## src/rtl/tone_dec_pkg.sv

```systemverilog
// Constants shared with the piano tone generator: note periods at 50 MHz,
// period meter state encoding and default counter sizing.
package tone_dec_pkg;

   localparam int NOTE_N = 4;

   // C4, D4, E4, F4 full periods in 50 MHz cycles; must track the generator dividers
   localparam int unsigned NOTE_P [NOTE_N] = '{190840, 170068, 151515, 143266};

   localparam int CNT_W_DEF   = 19;
   localparam int TIMEOUT_DEF = 400000;

   typedef enum logic [1:0] {
      ST_IDLE    = 2'd0,
      ST_ARMED   = 2'd1,
      ST_MEASURE = 2'd2
   } meter_state_t;

endpackage

```

## src/rtl/tone_decoder_if.sv

```systemverilog
// Tone decoder bus: buzzer tone into the decoder, note index and measured
// period back out to self-check / display logic.
interface tone_decoder_if #(
   parameter int CNT_W = tone_dec_pkg::CNT_W_DEF
);

   logic             tone_in;
   logic [1:0]       note_id;
   logic             note_valid;
   logic [CNT_W-1:0] period;
   logic             period_stb;

   modport master (
      input  tone_in,
      output note_id,
      output note_valid,
      output period,
      output period_stb
   );

   modport slave (
      output tone_in,
      input  note_id,
      input  note_valid,
      input  period,
      input  period_stb
   );

endinterface

```

## src/rtl/tone_period_meter.sv

```systemverilog
// Rising-edge to rising-edge period meter with silence timeout.
// Define TONE_DEC_SYNC_EN to put a two-flop synchronizer in front of edge detection.
module tone_period_meter
   import tone_dec_pkg::*;
#(
   parameter int CNT_W   = CNT_W_DEF,
   parameter int TIMEOUT = TIMEOUT_DEF
) (
   input  logic             clk,
   input  logic             rst_n,
   input  logic             tone_in,
   output logic [CNT_W-1:0] period,
   output logic             period_stb,
   output logic             timeout
);

   localparam logic [CNT_W-1:0] CNT_MAX = CNT_W'(TIMEOUT);

   logic             tone_r;
   logic             tone_prev;
   logic             rise;
   logic [CNT_W-1:0] cnt;
   meter_state_t     state;

`ifdef TONE_DEC_SYNC_EN
   logic tone_p0;
   logic tone_p1;

   always_ff @(posedge clk) begin
      tone_p0 <= tone_in;
      tone_p1 <= tone_p0;
   end

   assign tone_r = tone_p1;
`else
   assign tone_r = tone_in;
`endif

   assign rise    = tone_r & ~tone_prev;
   assign timeout = (cnt == CNT_MAX);

   // tone_prev resets high so a line already high at reset release is not taken as an edge
   always_ff @(posedge clk) begin
      if (!rst_n) begin
         tone_prev  <= 1'b1;
         cnt        <= '0;
         state      <= ST_IDLE;
         period     <= '0;
         period_stb <= 1'b0;
      end else begin
         tone_prev  <= tone_r;
         period_stb <= 1'b0;

         if (rise) begin
            cnt <= CNT_W'(1);
         end else if (!timeout) begin
            cnt <= cnt + 1'b1;
         end

         if (rise && timeout) begin
            state <= ST_ARMED;
         end else if (rise) begin
            case (state)
               ST_IDLE: state <= ST_ARMED;
               default: begin
                  period     <= cnt;
                  period_stb <= 1'b1;
                  state      <= ST_MEASURE;
               end
            endcase
         end else if (timeout) begin
            state <= ST_IDLE;
         end
      end
   end

endmodule

```

## src/rtl/tone_decoder.sv

```systemverilog
// Identifies which of four notes is on the buzzer line: period meter,
// tolerance window matcher and a streak filter that qualifies note_valid.
module tone_decoder
   import tone_dec_pkg::*;
#(
   parameter int          CNT_W              = CNT_W_DEF,
   parameter int          TIMEOUT            = TIMEOUT_DEF,
   parameter int          TOL_SHIFT          = 6,
   parameter int          STABLE_CNT         = 3,
   parameter int unsigned NOTE_TAB [NOTE_N]  = NOTE_P
) (
   input  logic           clk,
   input  logic           rst_n,
   tone_decoder_if.master bus
);

   localparam int            SW         = $clog2(STABLE_CNT + 1);
   localparam logic [SW-1:0] STREAK_MAX = SW'(STABLE_CNT);

   logic [CNT_W-1:0]  period;
   logic              period_stb;
   logic              timeout;
   logic [NOTE_N-1:0] hit_vec;
   logic              hit;
   logic [1:0]        hit_idx;
   logic [1:0]        cand;
   logic [SW-1:0]     streak;
   logic [SW-1:0]     streak_nxt;
   logic [1:0]        note_id;
   logic              note_valid;

   function automatic logic [CNT_W:0] abs_val(input logic signed [CNT_W:0] d);
      return d[CNT_W] ? $unsigned(-d) : $unsigned(d);
   endfunction

   function automatic logic [SW-1:0] sat_inc(input logic [SW-1:0] s);
      return (s >= STREAK_MAX) ? STREAK_MAX : s + 1'b1;
   endfunction

   tone_period_meter #(
      .CNT_W   (CNT_W),
      .TIMEOUT (TIMEOUT)
   ) u_meter (
      .clk        (clk),
      .rst_n      (rst_n),
      .tone_in    (bus.tone_in),
      .period     (period),
      .period_stb (period_stb),
      .timeout    (timeout)
   );

   // one extra bit keeps the difference signed without overflow
   for (genvar i = 0; i < NOTE_N; i++) begin : g_match
      localparam logic signed [CNT_W:0] REF = (CNT_W+1)'(NOTE_TAB[i]);
      localparam logic        [CNT_W:0] TOL = (CNT_W+1)'(NOTE_TAB[i] >> TOL_SHIFT);

      logic signed [CNT_W:0] diff;

      assign diff       = $signed({1'b0, period}) - REF;
      assign hit_vec[i] = (abs_val(diff) <= TOL);
   end

   always_comb begin
      hit     = |hit_vec;
      hit_idx = '0;
      for (int i = 0; i < NOTE_N; i++) begin
         if (hit_vec[i]) hit_idx = 2'(i);
      end
      streak_nxt = (hit_idx == cand) ? sat_inc(streak) : SW'(1);
   end

   always_ff @(posedge clk) begin
      if (!rst_n) begin
         cand       <= '0;
         streak     <= '0;
         note_valid <= 1'b0;
         note_id    <= '0;
      end else if (timeout) begin
         streak     <= '0;
         note_valid <= 1'b0;
      end else if (period_stb) begin
         if (hit) begin
            cand       <= hit_idx;
            streak     <= streak_nxt;
            note_valid <= (streak_nxt == STREAK_MAX);
            if (streak_nxt == STREAK_MAX) note_id <= hit_idx;
         end else begin
            streak     <= '0;
            note_valid <= 1'b0;
         end
      end
   end

   assign bus.period     = period;
   assign bus.period_stb = period_stb;
   assign bus.note_id    = note_id;
   assign bus.note_valid = note_valid;

endmodule
```

## src/flat_wrapper.sv

```systemverilog
// flat-port wrapper written by rule: the top's interface ports become plain ports
module tone_decoder_flat import tone_dec_pkg::*;
#(
   parameter int          CNT_W              = CNT_W_DEF,
   parameter int          TIMEOUT            = TIMEOUT_DEF,
   parameter int          TOL_SHIFT          = 6,
   parameter int          STABLE_CNT         = 3,
   parameter int unsigned NOTE_TAB [NOTE_N]  = NOTE_P
)
  (clk, rst_n, bus_tone_in, bus_note_id, bus_note_valid, bus_period, bus_period_stb);
  tone_decoder_if #(.CNT_W(CNT_W)) bus_i ();
  input  logic clk;
  input  logic rst_n;
  input wire logic [$bits(bus_i.tone_in)-1:0] bus_tone_in;
  output wire logic [$bits(bus_i.note_id)-1:0] bus_note_id;
  output wire logic [$bits(bus_i.note_valid)-1:0] bus_note_valid;
  output wire logic [$bits(bus_i.period)-1:0] bus_period;
  output wire logic [$bits(bus_i.period_stb)-1:0] bus_period_stb;
  assign bus_i.tone_in = bus_tone_in;
  assign bus_note_id = bus_i.note_id;
  assign bus_note_valid = bus_i.note_valid;
  assign bus_period = bus_i.period;
  assign bus_period_stb = bus_i.period_stb;
  tone_decoder #(.CNT_W(CNT_W), .TIMEOUT(TIMEOUT), .TOL_SHIFT(TOL_SHIFT), .STABLE_CNT(STABLE_CNT), .NOTE_TAB(NOTE_TAB)) u_core (.clk(clk), .rst_n(rst_n), .bus(bus_i));
endmodule
```

## config.mk

```make
export PLATFORM = ihp-sg13g2
export DESIGN_NAME = tone_decoder_flat
export DESIGN_NICKNAME = d
export VERILOG_FILES = /design/src/rtl/tone_dec_pkg.sv /design/src/rtl/tone_decoder_if.sv /design/src/rtl/tone_period_meter.sv /design/src/rtl/tone_decoder.sv /design/src/flat_wrapper.sv
export SDC_FILE = /design/constraint.sdc
export NUM_CORES = 1
export LEC_CHECK = 0
export BUFFER_PORTS_ARGS = -buffer_cell sg13g2_buf_2
export CAP_MARGIN = 20
export CELL_PAD_IN_SITES_DETAIL_PLACEMENT = 0
export CELL_PAD_IN_SITES_GLOBAL_PLACEMENT = 1
export CORE_MARGIN = 35
export CORE_UTILIZATION = 52
export DETAILED_ROUTE_END_ITERATION = 12
export GPL_TIMING_DRIVEN = 0
export PLACE_DENSITY_LB_ADDON = 0.12
export SETUP_SLACK_MARGIN = 0.5
export SYNTH_ARGS = -nofsm -noshare
export SYNTH_HDL_FRONTEND = slang
export SYNTH_SLANG_ARGS = --single-unit
```

## constraint.sdc

```tcl
create_clock -name clk -period 3.4 [get_ports clk]
set_input_delay 0.17 -clock clk [delete_from_list [all_inputs] [get_ports clk]]
set_output_delay 0.17 -clock clk [all_outputs]
set_load 0.005 [all_outputs]
```

# Yosys cells after proc, flatten, opt, wreduce, memory -nomap -nowiden
# Cells that the tools add are included.
[totals]
regBits = 49
latchBits = 0
ramBits = 0
rom_bits = 0
input_bits = 3
output_inout_bits = 23
word_cells = 67
mem_count = 0
[classes]
n_addsub = 10
multipliers = 0
div = 0
magnitude_cmp = 5
n_eq_ne = 4
shifts = 0
muxes = 18
n_bitwise = 7
n_reduce_logical = 12
[ops]
columns = ["op", "count"]
rows = [
  ["less-or-equal comparator 20 x 12 -> 1 bit, second input constant", 4],
  ["two-way mux 20 bit", 4],
  ["negation 20 bit", 4],
  ["subtractor 19 x 18 -> 20 bit, second input constant", 4],
  ["adder 19 x 1 -> 19 bit, second input constant", 1],
  ["== test 19 bit, second input constant", 1],
  ["two-way mux 2 bit", 8],
  ["two-way mux 1 bit", 6],
  ["inverter 1 bit", 6],
  ["AND reduction 3 bit", 2],
  ["OR reduction 2 bit", 3],
  ["AND reduction 4 bit", 1],
  ["OR reduction 4 bit", 1],
  ["nonzero test 3 bit", 1],
  ["OR reduction 3 bit", 1],
  ["adder 2 x 1 -> 2 bit, second input constant", 1],
  ["== test 2 bit", 1],
  ["== test 2 bit, second input constant", 1],
  [">= comparator 2 bit, second input constant", 1],
  ["logical NOT 2 bit", 1],
  ["!= test 2 x 1 -> 1 bit, second input constant", 1],
  ["nonzero test 2 bit", 1],
  ["AND 1 bit", 1],
  ["logical AND 1 bit", 1],
]

# Longest topological paths before layout
# Gate-level depths: netlist of the first run.
[depth]
word_depth = 11
depth_mapped = 15
ltp_nobuf = 11

# By module
# From an unflattened synthesis of the first run, not the netlist that was laid out.
[hier_totals]
hier_cells = 695
area_unflattened_um2 = 9222.2
[modules_own_cells]
columns = ["module", "n_inst", "cells_each", "area_per_inst_um2", "seq_area_each_um2"]
rows = [
  ["tone_decoder", 1, 486, 5343.0, 342.9],
  ["tone_period_meter", 1, 209, 3879.2, 2057.5],
]

# Worst setup path before layout of the first run
# No wires, ideal clock.
[synth_timing]
path_type = "register to register"
start = "register u_core.u_meter.period[2]"
end = "register u_core.note_id[1], in the netlist u_core.bus.note_id[1]"
setup_ns = 0.122
t_arrival_ns = 2.076
required_time_ns = 3.278
setup_slack_ns = 1.202
path_stages_with_launch = 16
n_path_buf = 4
synth_period_minus_slack_ns = 2.198
cell_sequence = "dfrbpq_1 or4_1 buf_4 a221oi_1 or4_1 buf_8 and2_2 buf_8 nand4_1 a221oi_1 a221oi_1 nand3b_1 buf_4 mux4_1 nor2_2 mux2_1"
[synth_via]
elab_chain_len = 11
elab_cells_between_ends = 24
cone_classes = "8 x add/sub; 4 x order compare; 2 x eq/ne; 8 x mux; 2 x reduce/logical"
[synth_lines]
columns = ["item", "line", "text"]
rows = [
  ["start: declaration", "tone_period_meter.sv:12", "output logic [CNT_W-1:0] period,"],
  ["start signal: assignment", "tone_period_meter.sv:66", "period <= cnt;"],
  ["subtractor 19 x 18 -> 20 bit", "tone_decoder.sv:59", "assign diff = $signed({1'b0, period}) - REF;"],
  ["negation 20 bit", "tone_decoder.sv:33", "return d[CNT_W] ? $unsigned(-d) : $unsigned(d);"],
  ["two-way mux 20 bit", "tone_decoder.sv:33", ""],
  ["less-or-equal comparator 20 x 12 -> 1 bit", "tone_decoder.sv:60", "assign hit_vec[i] = (abs_val(diff) <= TOL);"],
  ["two-way mux 1 bit", "tone_decoder.sv:67", "if (hit_vec[i]) hit_idx = 2'(i);"],
  ["two-way mux 2 bit (2 in a row)", "tone_decoder.sv:67", ""],
  ["== test 2 bit", "tone_decoder.sv:69", "streak_nxt = (hit_idx == cand) ? sat_inc(streak) : SW'(1);"],
  ["two-way mux 2 bit", "tone_decoder.sv:69", ""],
  ["== test 2 bit", "tone_decoder.sv:86", "if (streak_nxt == STREAK_MAX) note_id <= hit_idx;"],
  ["AND reduction 4 bit (no source line)", "n/a", ""],
  ["end signal: assignment", "tone_decoder.sv:86", ""],
  ["end: declaration", "tone_decoder.sv:29", "logic [1:0] note_id;"],
]
# Several ways; a longest one is shown, not always the timed one.
# A chain may end at the register's enable or synchronous reset.

# Final worst setup path of the first run
[layout_timing]
start = "register u_core.u_meter.period[16]"
end = "register u_core.note_id[0], in the netlist u_core.bus.note_id[0]"
# The elaborated chain is that of the path after synthesis.

==> results by group, run 1 <==
Status
  • Status: finished, final reports clean

Worst setup path
  • Worst setup slack for register-to-register paths: 700 ps
  • Type of the worst setup path: register to register
  • Worst reg2reg startpoint: u_core.u_meter.period[16]$_SDFFE_PN0P_
  • Req. time, crit path: 3520 ps
  • Crit path max fanout: 8
  • Arr. time, crit path: 2820 ps
  • R2r worst-path depth: 17
  • Startpoint class of the critical path: register
  • Endpoint of the worst register-to-register path: u_core.bus.note_id[0]$_SDFFE_PN0P_
  • Kind of end point of the critical path: register

Floorplanning
  • Die Span Y: 195 um
  • Horizontal extent of the die: 195 um
  • Well-tap cell count: 0
  • Starting Density: 53.8%
  • Placeable core region: 15100 sq um
  • Die Outline Area: 38000 sq um
  • I/O pin cnt: 26
  • Number of cell rows: 32

Clocking
  • CTS tree: built
  • Master cell of the clock root buffer: buf_4
  • Clock buffers created by TritonCTS: 9
  • Clock latency on the worst-skew pair: 230 ps
  • Number of instances resized during post-cts repair: 0
  • Post-CTS clock slew at the launch and capture registers of the worst setup and hold paths: 50 ps
  • Sinks on Clock Net: 49
  • Bufs on Longest Clock Path: 2
  • Deepest level of the CTS H-tree: 3

Worst hold path
  • Worst Hold Path EP: u_core.u_meter.tone_prev$_SDFF_PN1_
  • Number of stages on the worst hold path: 2
  • Type of the most critical hold path: input port to register
  • Startpoint of the lowest-slack hold path: bus_tone_in

Placement
  • Placer's final routability congestion estimate: 0.481
  • IO buf count: 24
  • Detailed placer's ending HPWL: 16000 um

GRT
  • Number of antenna violations at the first check in global routing: 0
  • Global routing usage summed across all routing layers: 6.63%
  • Number of global-route vias before repair: 4601
  • Layer with the highest usage: Metal2
  • Metal2 Resource Use GR: 17.5%
  • Largest net degree at the start of global routing: 9
  • First-pass GRT wire length: 30400 um
  • Metal3 Usage GRT: 9.59%
  • Global route overflow: 0
  • Metal4 demand-to-capacity share in global routing: 0.347%

Timing
  • Worst-case clock skew: 5.77 ps
  • Final-report hold violation count: 0
  • Slew Limit Headroom: 82.0%
  • Setup_tns: 0 ps
  • Minimum clock period after layout: 2700 ps
  • RSZ-0062 raised after global routing: yes
  • Slew at the pin with the worst max-slew slack: 451 ps
  • Slew Limit Fails: 0
  • Achievable frequency: 370 MHz
  • Number of setup violations in the final report: 0
  • Pins over their fanout limit: 0
  • Final period util: 79.5%

Yosys
  • Predominant post-synthesis flop cell: dfrbpq_1
  • Area fraction of the dominant cell type after synthesis: 29.6%
  • Avg Synthesized Cell Area: 12.8 sq um
  • Post-Synthesis Cell Area: 8120 sq um
  • Flops & latches, synth: 49
  • Synth warn: 1
  • Leading area contributor after synthesis: dfrbpq_1
  • Top post-synthesis cells by area: dfrbpq_1 30%, nor2_1 5.7%, a21oi_1 4.7%
  • Count of mapped cells out of synthesis: 633
  • Post-synthesis cell type count: 35
  • Share of the yosys chip area belonging to registers: 29.6%

Final layout
  • Number of filler instances in the final layout: 859
  • Combined area of the multi-input logic cells: 4940 sq um
  • Synthesis-to-layout area growth: 12.4%
  • Count of nets after finishing: 756
  • Share of post-route cells with drive strength above 1: 8.18%
  • Post-layout utilization of the core: 60.5%
  • Diodes inserted: 0
  • Area occupied by registers: 2400 sq um

Power
  • Logic gate share of total power: 2.5%
  • Part of the total power dissipated in sequential elements: 75.2%
  • Static power due to leakage: 404 nW
  • Pwr dens: 114 nW/um^2
  • Net switching share of the total power: 14.3%
  • Cell-internal power: 0.891 mW
  • Sw power: 0.148 mW
  • Maximum ir drop on the vdd rail: 2350 uV
  • Clock network fraction of total power: 22.3%

Drt
  • Total wire length: 19500 um
  • Total via count in the routed design: 4993
  • Average detailed-routed wire length per instance: 25.8 um
  • 1st-iter DRT viols: 422
  • Vias per inst: 6.59
  • First drt pass iteration count: 5
  • Remaining design rule violation count: 0
  • ANT nets after route: 0

Flow run
  • Max-cap viol count: 0
[logic make-up after synthesis]
| group | Yosys count | share of synthesized area [%] |
|---|---|---|
| buf+inv | 103 | 9.56 |
| mux | 17 | 4.04 |
| compound gates | 135 | 17.5 |
| other cells | 1 | 0.0894 |
| simple gates | 295 | 33.4 |
| flops | 49 | 29.6 |
| xor+xnor | 33 | 5.90 |
[layout by cell type (no fill, tap or decap), types with 15 or more instances in the layout]
master    Yosys  layout
tiehi         1      49
xnor2_1      20      20
mux2_1       16      16
buf_1        43      77
nor2_1       64      64
nand3_1      27      27
nand2b_1     15      15
a21oi_1      42      42
a22oi_1      27      27
o21ai_1      35      35
inv_1        40      47
nor4_1       16      16
dfrbpq_1     49      49
buf_2        13      40
nor3_1       21      21
nand4_1      21      21
and2_1       22      22
a221oi_1     18      18
nand2_1      47      47
[per-stage QoR]
| stage | setup slack [ps] | instances | hold slack [ps] | instance area, sq um | power (mW) |
|---|---|---|---|---|---|
| final | 697 | 758 | 107 | 9130 | 1.04 |
| after global routing | 496 | 758 | 89.0 | 9130 | 1.07 |
| after CTS | 631 | 755 | 95.1 | 9100 | 1.05 |
| after detailed placement | 667 | 739 | 279 | 8940 | 0.818 |
| after global placement | 739 | 705 | 274 | 8690 | 0.816 |
| after floorplan | 1200 | 681 | 263 | 8470 | 0.811 |
[worst max path at each step]
stage                                                       from                                  to  slack [ps]  cells after the start
after global placement     u_core.u_meter.period[1]$_SDFFE_PN0P_  u_core.bus.note_id[1]$_SDFFE_PN0P_         740                     15
after floorplan            u_core.u_meter.period[2]$_SDFFE_PN0P_  u_core.bus.note_id[1]$_SDFFE_PN0P_        1200                     15
after detailed placement   u_core.u_meter.period[6]$_SDFFE_PN0P_  u_core.bus.note_id[1]$_SDFFE_PN0P_         670                     15
after global routing      u_core.u_meter.period[16]$_SDFFE_PN0P_  u_core.bus.note_id[1]$_SDFFE_PN0P_         500                     17
final                     u_core.u_meter.period[16]$_SDFFE_PN0P_  u_core.bus.note_id[0]$_SDFFE_PN0P_         700                     17
after CTS                  u_core.u_meter.period[6]$_SDFFE_PN0P_  u_core.bus.note_id[1]$_SDFFE_PN0P_         630                     15
[worst max-delay path, stage by stage, from the launching register on]
cell and delay (ps):
dfrbpq_1 190, buf_2 100, buf_1 170, or4_1 240
a221oi_1 200, or4_1 180, buf_8 90, and2_2 110
buf_8 80, nand4_1 120, a221oi_1 210, a221oi_1 70
buf_2 120, nand3b_1 110, buf_4 110, mux4_1 230
nor2_2 90, mux2_1 170
[routing by layer]
| metal | vias up | wire length, um |
|---|---|---|
| Metal2 | 2310 | 10100 |
| Metal1 | 2456 | - |
| Metal4 | 6 | 1380 |
| Metal3 | 221 | 8000 |
| Metal5 | - | 31 |
[synthesized netlist by cell type (10+ instances only)]
master and instances:
or2_1 13, a21o_1 12, nand4_1 21, nand2b_1 15, buf_2 13, a21oi_1 42, buf_1 43, nand3_1 27
nor3_1 21, nand2_1 47, nor4_1 16, a22oi_1 27, dfrbpq_1 49, a221oi_1 18, xnor2_1 20, nor2b_1 10
o21ai_1 35, xor2_1 13, and2_1 22, nor2_1 64, mux2_1 16, inv_1 40
[power groups by stage]
stage,registers (mW),clock network [mW],logic [mW]
after floorplan,0.792,0,0.0186
after global placement,0.793,0,0.0236
after detailed placement,0.793,0,0.0253
after CTS,0.781,0.239,0.0254
after global routing,0.781,0.258,0.0296
final,0.782,0.232,0.0262
[timing repair]
item	CTS	global route
hold buffers	0	0
setup endpoints to repair	0	5
setup buffers	0	3
[registers in the layout, summed over array words and instances, names as in the netlist]
register / cells
u_core.streak: 2
u_core.bus.note_id: 2
u_core.u_meter.period_stb: 1
u_core.u_meter.cnt: 19
u_core.cand: 2
u_core.u_meter.tone_prev: 1
u_core.u_meter.period: 19
u_core.bus.note_valid: 1
u_core.u_meter.state: 2
[final cells by class]
type / instances / share of cell area [%]
flip-flops and latches: 49 / 26.3
multi-input cells: 480 / 54.1
inverters: 40 / 2.38
tie cells: 49 / 3.89
repair buffers: 61 / 5.38
clock inverters: 7 / 0.417
clock buffers: 9 / 1.43
plain buffers: 63 / 6.12
(Power assumes the default switching activity.)
==> run 2, diff against run 1 <==
--- a/config.mk
+++ b/config.mk
@@ -10,7 +10,7 @@
 export CELL_PAD_IN_SITES_DETAIL_PLACEMENT = 0
 export CELL_PAD_IN_SITES_GLOBAL_PLACEMENT = 1
 export CORE_MARGIN = 35
-export CORE_UTILIZATION = 52
+export CORE_UTILIZATION = 49
 export DETAILED_ROUTE_END_ITERATION = 12
 export GPL_TIMING_DRIVEN = 0
 export PLACE_DENSITY_LB_ADDON = 0.12
==> constraint.sdc (replaced) <==
create_clock -name clk -period 2.5 [get_ports clk]
set_input_delay 0.125 -clock clk [delete_from_list [all_inputs] [get_ports clk]]
set_output_delay 0.125 -clock clk [all_outputs]
set_load 0.005 [all_outputs]
==> run 2 against run 1 <==
  * Global-route usage up 0.40 points
  * Power up 36%
  * Largest power group unchanged
  * Register-to-register slack worse by 680 ps
  * Clock skew down 1.9 ps
  * First-iteration DRC count up 11%
  * Count of clock-buffer cells in the layout unchanged
  * Clock power up 37%
==> results by group, run 2 (same netlist as run 1, synthesis figures left out) <==
Status
  • Status: finished, final reports clean

Placement
  • Placer's final routability congestion estimate: 0.475
  • IO buf count: 24
  • Placement Setup Slack: -232 ps
  • Area of placed instances: 8940 sq um
  • Detailed placer's ending HPWL: 16600 um

Timing
  • Slew Limit Headroom: 86.5%
  • Slew Limit Fails: 0
  • RSZ-0062 raised after global routing: yes
  • Worst-case clock skew: 3.87 ps
  • Final-report hold violation count: 0
  • Setup_tns: 0 ps
  • Final period util: 99.2%
  • Smallest setup slack after layout: 20.6 ps
  • Achievable frequency: 403 MHz
  • Pins over their fanout limit: 0
  • Slew at the pin with the worst max-slew slack: 338 ps
  • Minimum clock period after layout: 2480 ps
  • Number of setup violations in the final report: 0

GRT
  • First-pass GRT wire length: 32700 um
  • Largest net degree at the start of global routing: 9
  • Number of antenna violations at the first check in global routing: 0
  • Global route overflow: 0
  • Number of global-route vias before repair: 4873
  • Global routing usage summed across all routing layers: 7.03%

Drt
  • First drt pass iteration count: 5
  • Total via count in the routed design: 5126
  • Average detailed-routed wire length per instance: 26.1 um
  • Vias per inst: 6.45
  • Remaining design rule violation count: 0
  • ANT nets after route: 0
  • 1st-iter DRT viols: 469
  • Total wire length: 20800 um

Clocking
  • Clock latency on the worst-skew pair: 230 ps
  • Number of buffers inserted by hold repair at cts: 0
  • Master cell of the clock root buffer: buf_4
  • Clock buffers created by TritonCTS: 9
  • CTS tree: built
  • Bufs on Longest Clock Path: 2
  • Deepest level of the CTS H-tree: 3
  • Sinks on Clock Net: 49
  • Post-CTS clock slew at the launch and capture registers of the worst setup and hold paths: 50 ps

Worst setup path
  • Setup crit start: u_core.u_meter.period[15]$_SDFFE_PN0P_
  • Type of the worst setup path: register to register
  • Arr. time, crit path: 2600 ps
  • Highest cell delay on the worst timing path: 230 ps
  • Cells along the critical path: buf_8 > buf_16 > or4_1 > a221oi_1 > or4_1 > buf_8 > and2_2 > buf_8 > nand4_1 > a221oi_1 > a221oi_1 > buf_2 > nand3b_1 > buf_4 > mux4_1 > nor2_2 > mux2_1
  • CP max stage cell: or4_1
  • Cell family contributing the most delay on the critical path: simple AND/OR/NAND/NOR gates
  • Crit path to: u_core.bus.note_id[1]$_SDFFE_PN0P_
  • Worst reg2reg startpoint: u_core.u_meter.period[15]$_SDFFE_PN0P_
  • Stages on the worst setup path: 17
  • Kind of end point of the critical path: register
  • Worst path buffer plus inverter count: 6
  • Crit path max fanout: 6
  • Startpoint class of the critical path: register
  • R2r worst-path depth: 17
  • Endpoint of the worst register-to-register path: u_core.bus.note_id[1]$_SDFFE_PN0P_
  • Worst setup slack for register-to-register paths: 20 ps
  • Req. time, crit path: 2620 ps

Final layout
  • Top library cells by usage in the layout, fill and taps aside: 96 x buf_1, 58 x nor2_1, 49 x buf_2, 49 x tiehi
  • Largest registers in the final layout: u_core.u_meter.cnt: 19 flops, u_core.u_meter.period: 19 flops
  • Commonest non-fill, non-tap cell in the layout: buf_1
  • Count of nets after finishing: 793
  • Share of post-route cells with drive strength above 1: 12.5%
  • Design Area, Final: 9620 sq um
  • Synthesis-to-layout area growth: 18.4%
  • Diodes inserted: 0

Floorplanning
  • I/O pin cnt: 26
  • Die Outline Area: 39500 sq um
  • Die Span Y: 199 um
  • Number of cell rows: 33
  • Starting Density: 50.6%
  • Placeable core region: 16000 sq um
  • Horizontal extent of the die: 199 um
  • Well-tap cell count: 0

Power
  • Maximum ir drop on the vdd rail: 4490 uV
  • Total power after layout: 1.42 mW
  • Pwr dens: 147 nW/um^2
  • Static power due to leakage: 433 nW

Flow run
  • Max-cap viol count: 0

Worst hold path
  • Type of the most critical hold path: input port to register
  • Startpoint of the lowest-slack hold path: bus_tone_in
run 2: changes by cell type in the layout (fill, tap and decap cells not counted), moves of 3 or more:
cell / before / now
nor2_1: 64 / 58
buf_2: 40 / 49
buf_4: 13 / 16
nor3_1: 21 / 18
buf_1: 77 / 96
nor2_2: 1 / 7
buf_8: 3 / 8
dfrbpq_2: 0 / 9
dfrbpq_1: 49 / 40
nor3_2: 0 / 3
run 2: worst reg2reg max path: stages (launching register included):
cell	delay, ps
dfrbpq_2	200
buf_8	80
buf_16	70
or4_1	230
a221oi_1	180
or4_1	160
buf_8	80
and2_2	100
buf_8	80
nand4_1	100
a221oi_1	170
a221oi_1	70
buf_2	120
nand3b_1	130
buf_4	100
mux4_1	230
nor2_2	90
mux2_1	180
run 2: cell type report:
type | instances | area (sq um)
multi-input combinational | 480 | 4980
sequential | 49 | 2420
clock buffer | 9 | 131
clock inverter | 7 | 38.1
tie | 49 | 356
timing repair buffer | 98 | 867
fill | 936 | 6430
buffer | 63 | 610
inverter | 40 | 218
run 2: worst min-delay path by stage:
stage,end,depth (start not counted)
after floorplan,u_core.u_meter.tone_prev$_SDFF_PN1_,1
after global placement,u_core.u_meter.state[1]$_SDFFE_PP0P_,2
after detailed placement,u_core.u_meter.state[1]$_SDFFE_PP0P_,2
after CTS,u_core.u_meter.tone_prev$_SDFF_PN1_,2
after global routing,u_core.u_meter.tone_prev$_SDFF_PN1_,2
final,u_core.u_meter.tone_prev$_SDFF_PN1_,2
run 2: timing repair:
item / CTS / global route
endpoints found under the hold margin: 0 / 0
pin swaps: 18 / 22
endpoints found under the setup margin: 10 / 10
resized for setup: 32 / 12
setup buffers: 31 / 9
run 2: per-stage QoR:
| stage | std cells | hold slack (ps) | util (%) |
|---|---|---|---|
| after floorplan | 681 | 222 | - |
| after global placement | 705 | 273 | 54.2 |
| after detailed placement | 739 | 276 | 55.7 |
| after CTS | 786 | 43.0 | 59.3 |
| after global routing | 795 | 39.9 | 60.0 |
| final | 795 | 55.5 | 60.0 |
run 2: metal layers:
| layer | track usage (%) | wire (um) | vias to the layer above |
|---|---|---|---|
| Metal3 | 10.2 | 8530 | 246 |
| Metal4 | 0.0334 | 1380 | 10 |
| Metal5 | 0 | 68 | - |
| Metal1 | - | - | 2527 |
| Metal2 | 18.8 | 10800 | 2343 |
run 2: power breakdown:
part           switching (mW)  internal (mW)
Sequential            0.00177           1.06
Clock                   0.176          0.141
Combinational          0.0267        0.00973
Total                   0.204           1.21
==> run 3, diff against run 2 <==
--- a/config.mk
+++ b/config.mk
@@ -9,7 +9,6 @@
 export CAP_MARGIN = 20
 export CELL_PAD_IN_SITES_DETAIL_PLACEMENT = 0
 export CELL_PAD_IN_SITES_GLOBAL_PLACEMENT = 1
-export CORE_MARGIN = 35
 export CORE_UTILIZATION = 49
 export DETAILED_ROUTE_END_ITERATION = 12
 export GPL_TIMING_DRIVEN = 0
==> run 3 against run 2 <==
  * The flow now finishes with violations (setup timing)
  * Routed wire length down 1.5%
  * Count of clock-buffer cells in the layout unchanged
  * Power hardly changed
  * Die area is 32% lower
  * Largest power group unchanged
  * First-iteration DRC count decreased by 4.1%
  * Maximum frequency is 1.3% lower
  * Critical path depth grew 2
==> results by group, run 3 (same netlist as run 1, synthesis figures left out) <==
Clocking
  • Post-CTS clock slew at the launch and capture registers of the worst setup and hold paths: 50 ps
  • Master cell of the clock root buffer: buf_4
  • CTS tree: built
  • Bufs on Longest Clock Path: 2
  • Sinks on Clock Net: 49
  • Deepest level of the CTS H-tree: 3
  • Clock latency on the worst-skew pair: 230 ps
  • Clock buffers created by TritonCTS: 9
  • Number of buffers inserted by hold repair at cts: 0

Drt
  • Wire length on Metal2: 10600 um
  • Vias per inst: 6.43
  • Metal4 WL post-DR: 1720 um
  • Total wire length: 20500 um
  • ANT nets after route: 0
  • Remaining design rule violation count: 0
  • Average detailed-routed wire length per instance: 25.2 um
  • Detailed-routed wire length on Metal3: 8100 um
  • Total via count in the routed design: 5220
  • First drt pass iteration count: 5
  • 1st-iter DRT viols: 450

Worst setup path
  • R2r worst-path depth: 19
  • Endpoint of the worst register-to-register path: u_core.cand[1]$_SDFFE_PN0P_
  • Crit path max fanout: 8
  • Most frequent cell on the critical path: buf_8
  • Type of the worst setup path: register to register
  • CP max stage cell: or4_1
  • Setup crit start: u_core.u_meter.period[15]$_SDFFE_PN0P_
  • Req. time, crit path: 2610 ps
  • Kind of end point of the critical path: register
  • Arr. time, crit path: 2630 ps
  • Worst setup slack for register-to-register paths: -10 ps
  • Highest cell delay on the worst timing path: 220 ps
  • Worst reg2reg startpoint: u_core.u_meter.period[15]$_SDFFE_PN0P_
  • Startpoint class of the critical path: register
  • Cells along the critical path: buf_8 > buf_8 > or4_1 > a221oi_1 > buf_1 > or4_1 > buf_8 > and2_2 > buf_8 > mux2_1 > nand2b_1 > a221oi_1 > buf_2 > nand3b_1 > buf_4 > buf_8 > nand4_1 > and3_2 > mux2_1

Timing
  • Slew Limit Fails: 0
  • Setup_tns: -16.6 ps
  • Final-report hold violation count: 0
  • Achievable frequency: 398 MHz
  • Smallest setup slack after layout: -13.1 ps
  • Pins over their fanout limit: 0
  • Worst-case clock skew: 5.18 ps
  • Post-route worst hold slack: 61.4 ps
  • Number of setup violations in the final report: 2
  • Minimum clock period after layout: 2510 ps
  • Slew at the pin with the worst max-slew slack: 386 ps
  • Final period util: 101%
  • RSZ-0062 raised after global routing: yes
  • Slew Limit Headroom: 84.6%

Floorplanning
  • Placeable core region: 16000 sq um
  • Horizontal extent of the die: 164 um
  • Die Span Y: 164 um
  • Number of cell rows: 33
  • I/O pin cnt: 26
  • Well-tap cell count: 0
  • Die Outline Area: 26800 sq um
  • Starting Density: 50.8%

GRT
  • Global route overflow: 0
  • Global routing usage summed across all routing layers: 10.5%
  • First-pass GRT wire length: 32300 um
  • Largest net degree at the start of global routing: 9
  • Number of global-route vias before repair: 4741
  • Number of antenna violations at the first check in global routing: 0

Power
  • Static power due to leakage: 420 nW
  • Clock network fraction of total power: 22.3%
  • Sw power: 0.203 mW
  • Total power after layout: 1.42 mW
  • Net switching share of the total power: 14.3%
  • Logic gate share of total power: 2.6%
  • Part of the total power dissipated in sequential elements: 75.1%
  • Cell-internal power: 1.21 mW
  • Pwr dens: 145 nW/um^2
  • Maximum ir drop on the vdd rail: 3410 uV

Final layout
  • Post-layout utilization of the core: 61.2%
  • Commonest non-fill, non-tap cell in the layout: buf_1
  • Largest registers in the final layout: u_core.u_meter.cnt: 19 flops, u_core.u_meter.period: 19 flops
  • Synthesis-to-layout area growth: 20.4%
  • Diodes inserted: 0
  • Top library cells by usage in the layout, fill and taps aside: 108 x buf_1, 59 x nor2_1, 53 x buf_2
  • Share of post-route cells with drive strength above 1: 12.7%
  • Fin cells: 812
  • Design Area, Final: 9780 sq um
  • Count of nets after finishing: 810

Placement
  • Placement Setup Slack: -296 ps
  • IO buf count: 24
  • Detailed placer's ending HPWL: 16000 um
  • Area of placed instances: 8940 sq um
  • Number of placed cells counting well taps: 739
  • Placer's final routability congestion estimate: 0.478

Status
  • Violations in the final reports: setup timing
  • Status: complete, but fails checks

Worst hold path
  • Worst Hold Path EP: u_core.u_meter.tone_prev$_SDFF_PN1_
  • Type of the most critical hold path: input port to register
  • Startpoint of the lowest-slack hold path: bus_tone_in
  • Number of stages on the worst hold path: 2

Flow run
  • Max-cap viol count: 0
run 3: cell count changes in the layout (fill, tap and decap cells not counted), sizes merged:
| cell | previous run | this run |
|---|---|---|
| buf | 170 | 187 |
run 3: worst max-delay path by stage:
stage                                              end  cells after the start
global placement    u_core.bus.note_id[1]$_SDFFE_PN0P_                     15
global route               u_core.cand[1]$_SDFFE_PN0P_                     18
detailed placement  u_core.bus.note_id[0]$_SDFFE_PN0P_                     15
floorplan           u_core.bus.note_id[1]$_SDFFE_PN0P_                     15
CTS                 u_core.bus.note_id[0]$_SDFFE_PN0P_                     16
finish                     u_core.cand[1]$_SDFFE_PN0P_                     19
run 3: area by class of cell:
type                       instances  area (sq um)
timing repair buffer             115          1020
sequential                        49          2420
tie                               49           356
inverter                          40           218
clock buffer                       9           131
buffer                            63           626
clock inverter                     7          38.1
fill                             946          6210
multi-input combinational        480          4980
run 3: critical path: cells and delay by family, from the launching register on:
family / cells / cell delay, ps
AOI/OAI and AO/OA: 2 / 300
buffers and inverters: 8 / 750
DFF: 1 / 200
muxes: 2 / 290
and+or+nand+nor: 7 / 860
run 3: what timing repair did:
action / CTS / global route
pin swaps: 24 / 12
setup buffers: 47 / 10
endpoints found under the setup margin: 9 / 10
gates resized for setup: 32 / 12
run 3: routing by layer:
metal / vias up / GRT usage (%) / share of wire, %
Metal5: - / 0 / 0.16
Metal4: 4 / 0.171 / 8.4
Metal3: 298 / 14.5 / 40
Metal2: 2360 / 29.0 / 52
Metal1: 2558 / - / -
run 3: power by group through the flow:
stage	Clock (mW)	Sequential [mW]	Combinational [mW]
floorplan	0	1.08	0.0252
global placement	0	1.08	0.0322
detailed placement	0	1.08	0.0345
CTS	0.323	1.06	0.0354
global route	0.358	1.06	0.0428
finish	0.316	1.06	0.0363
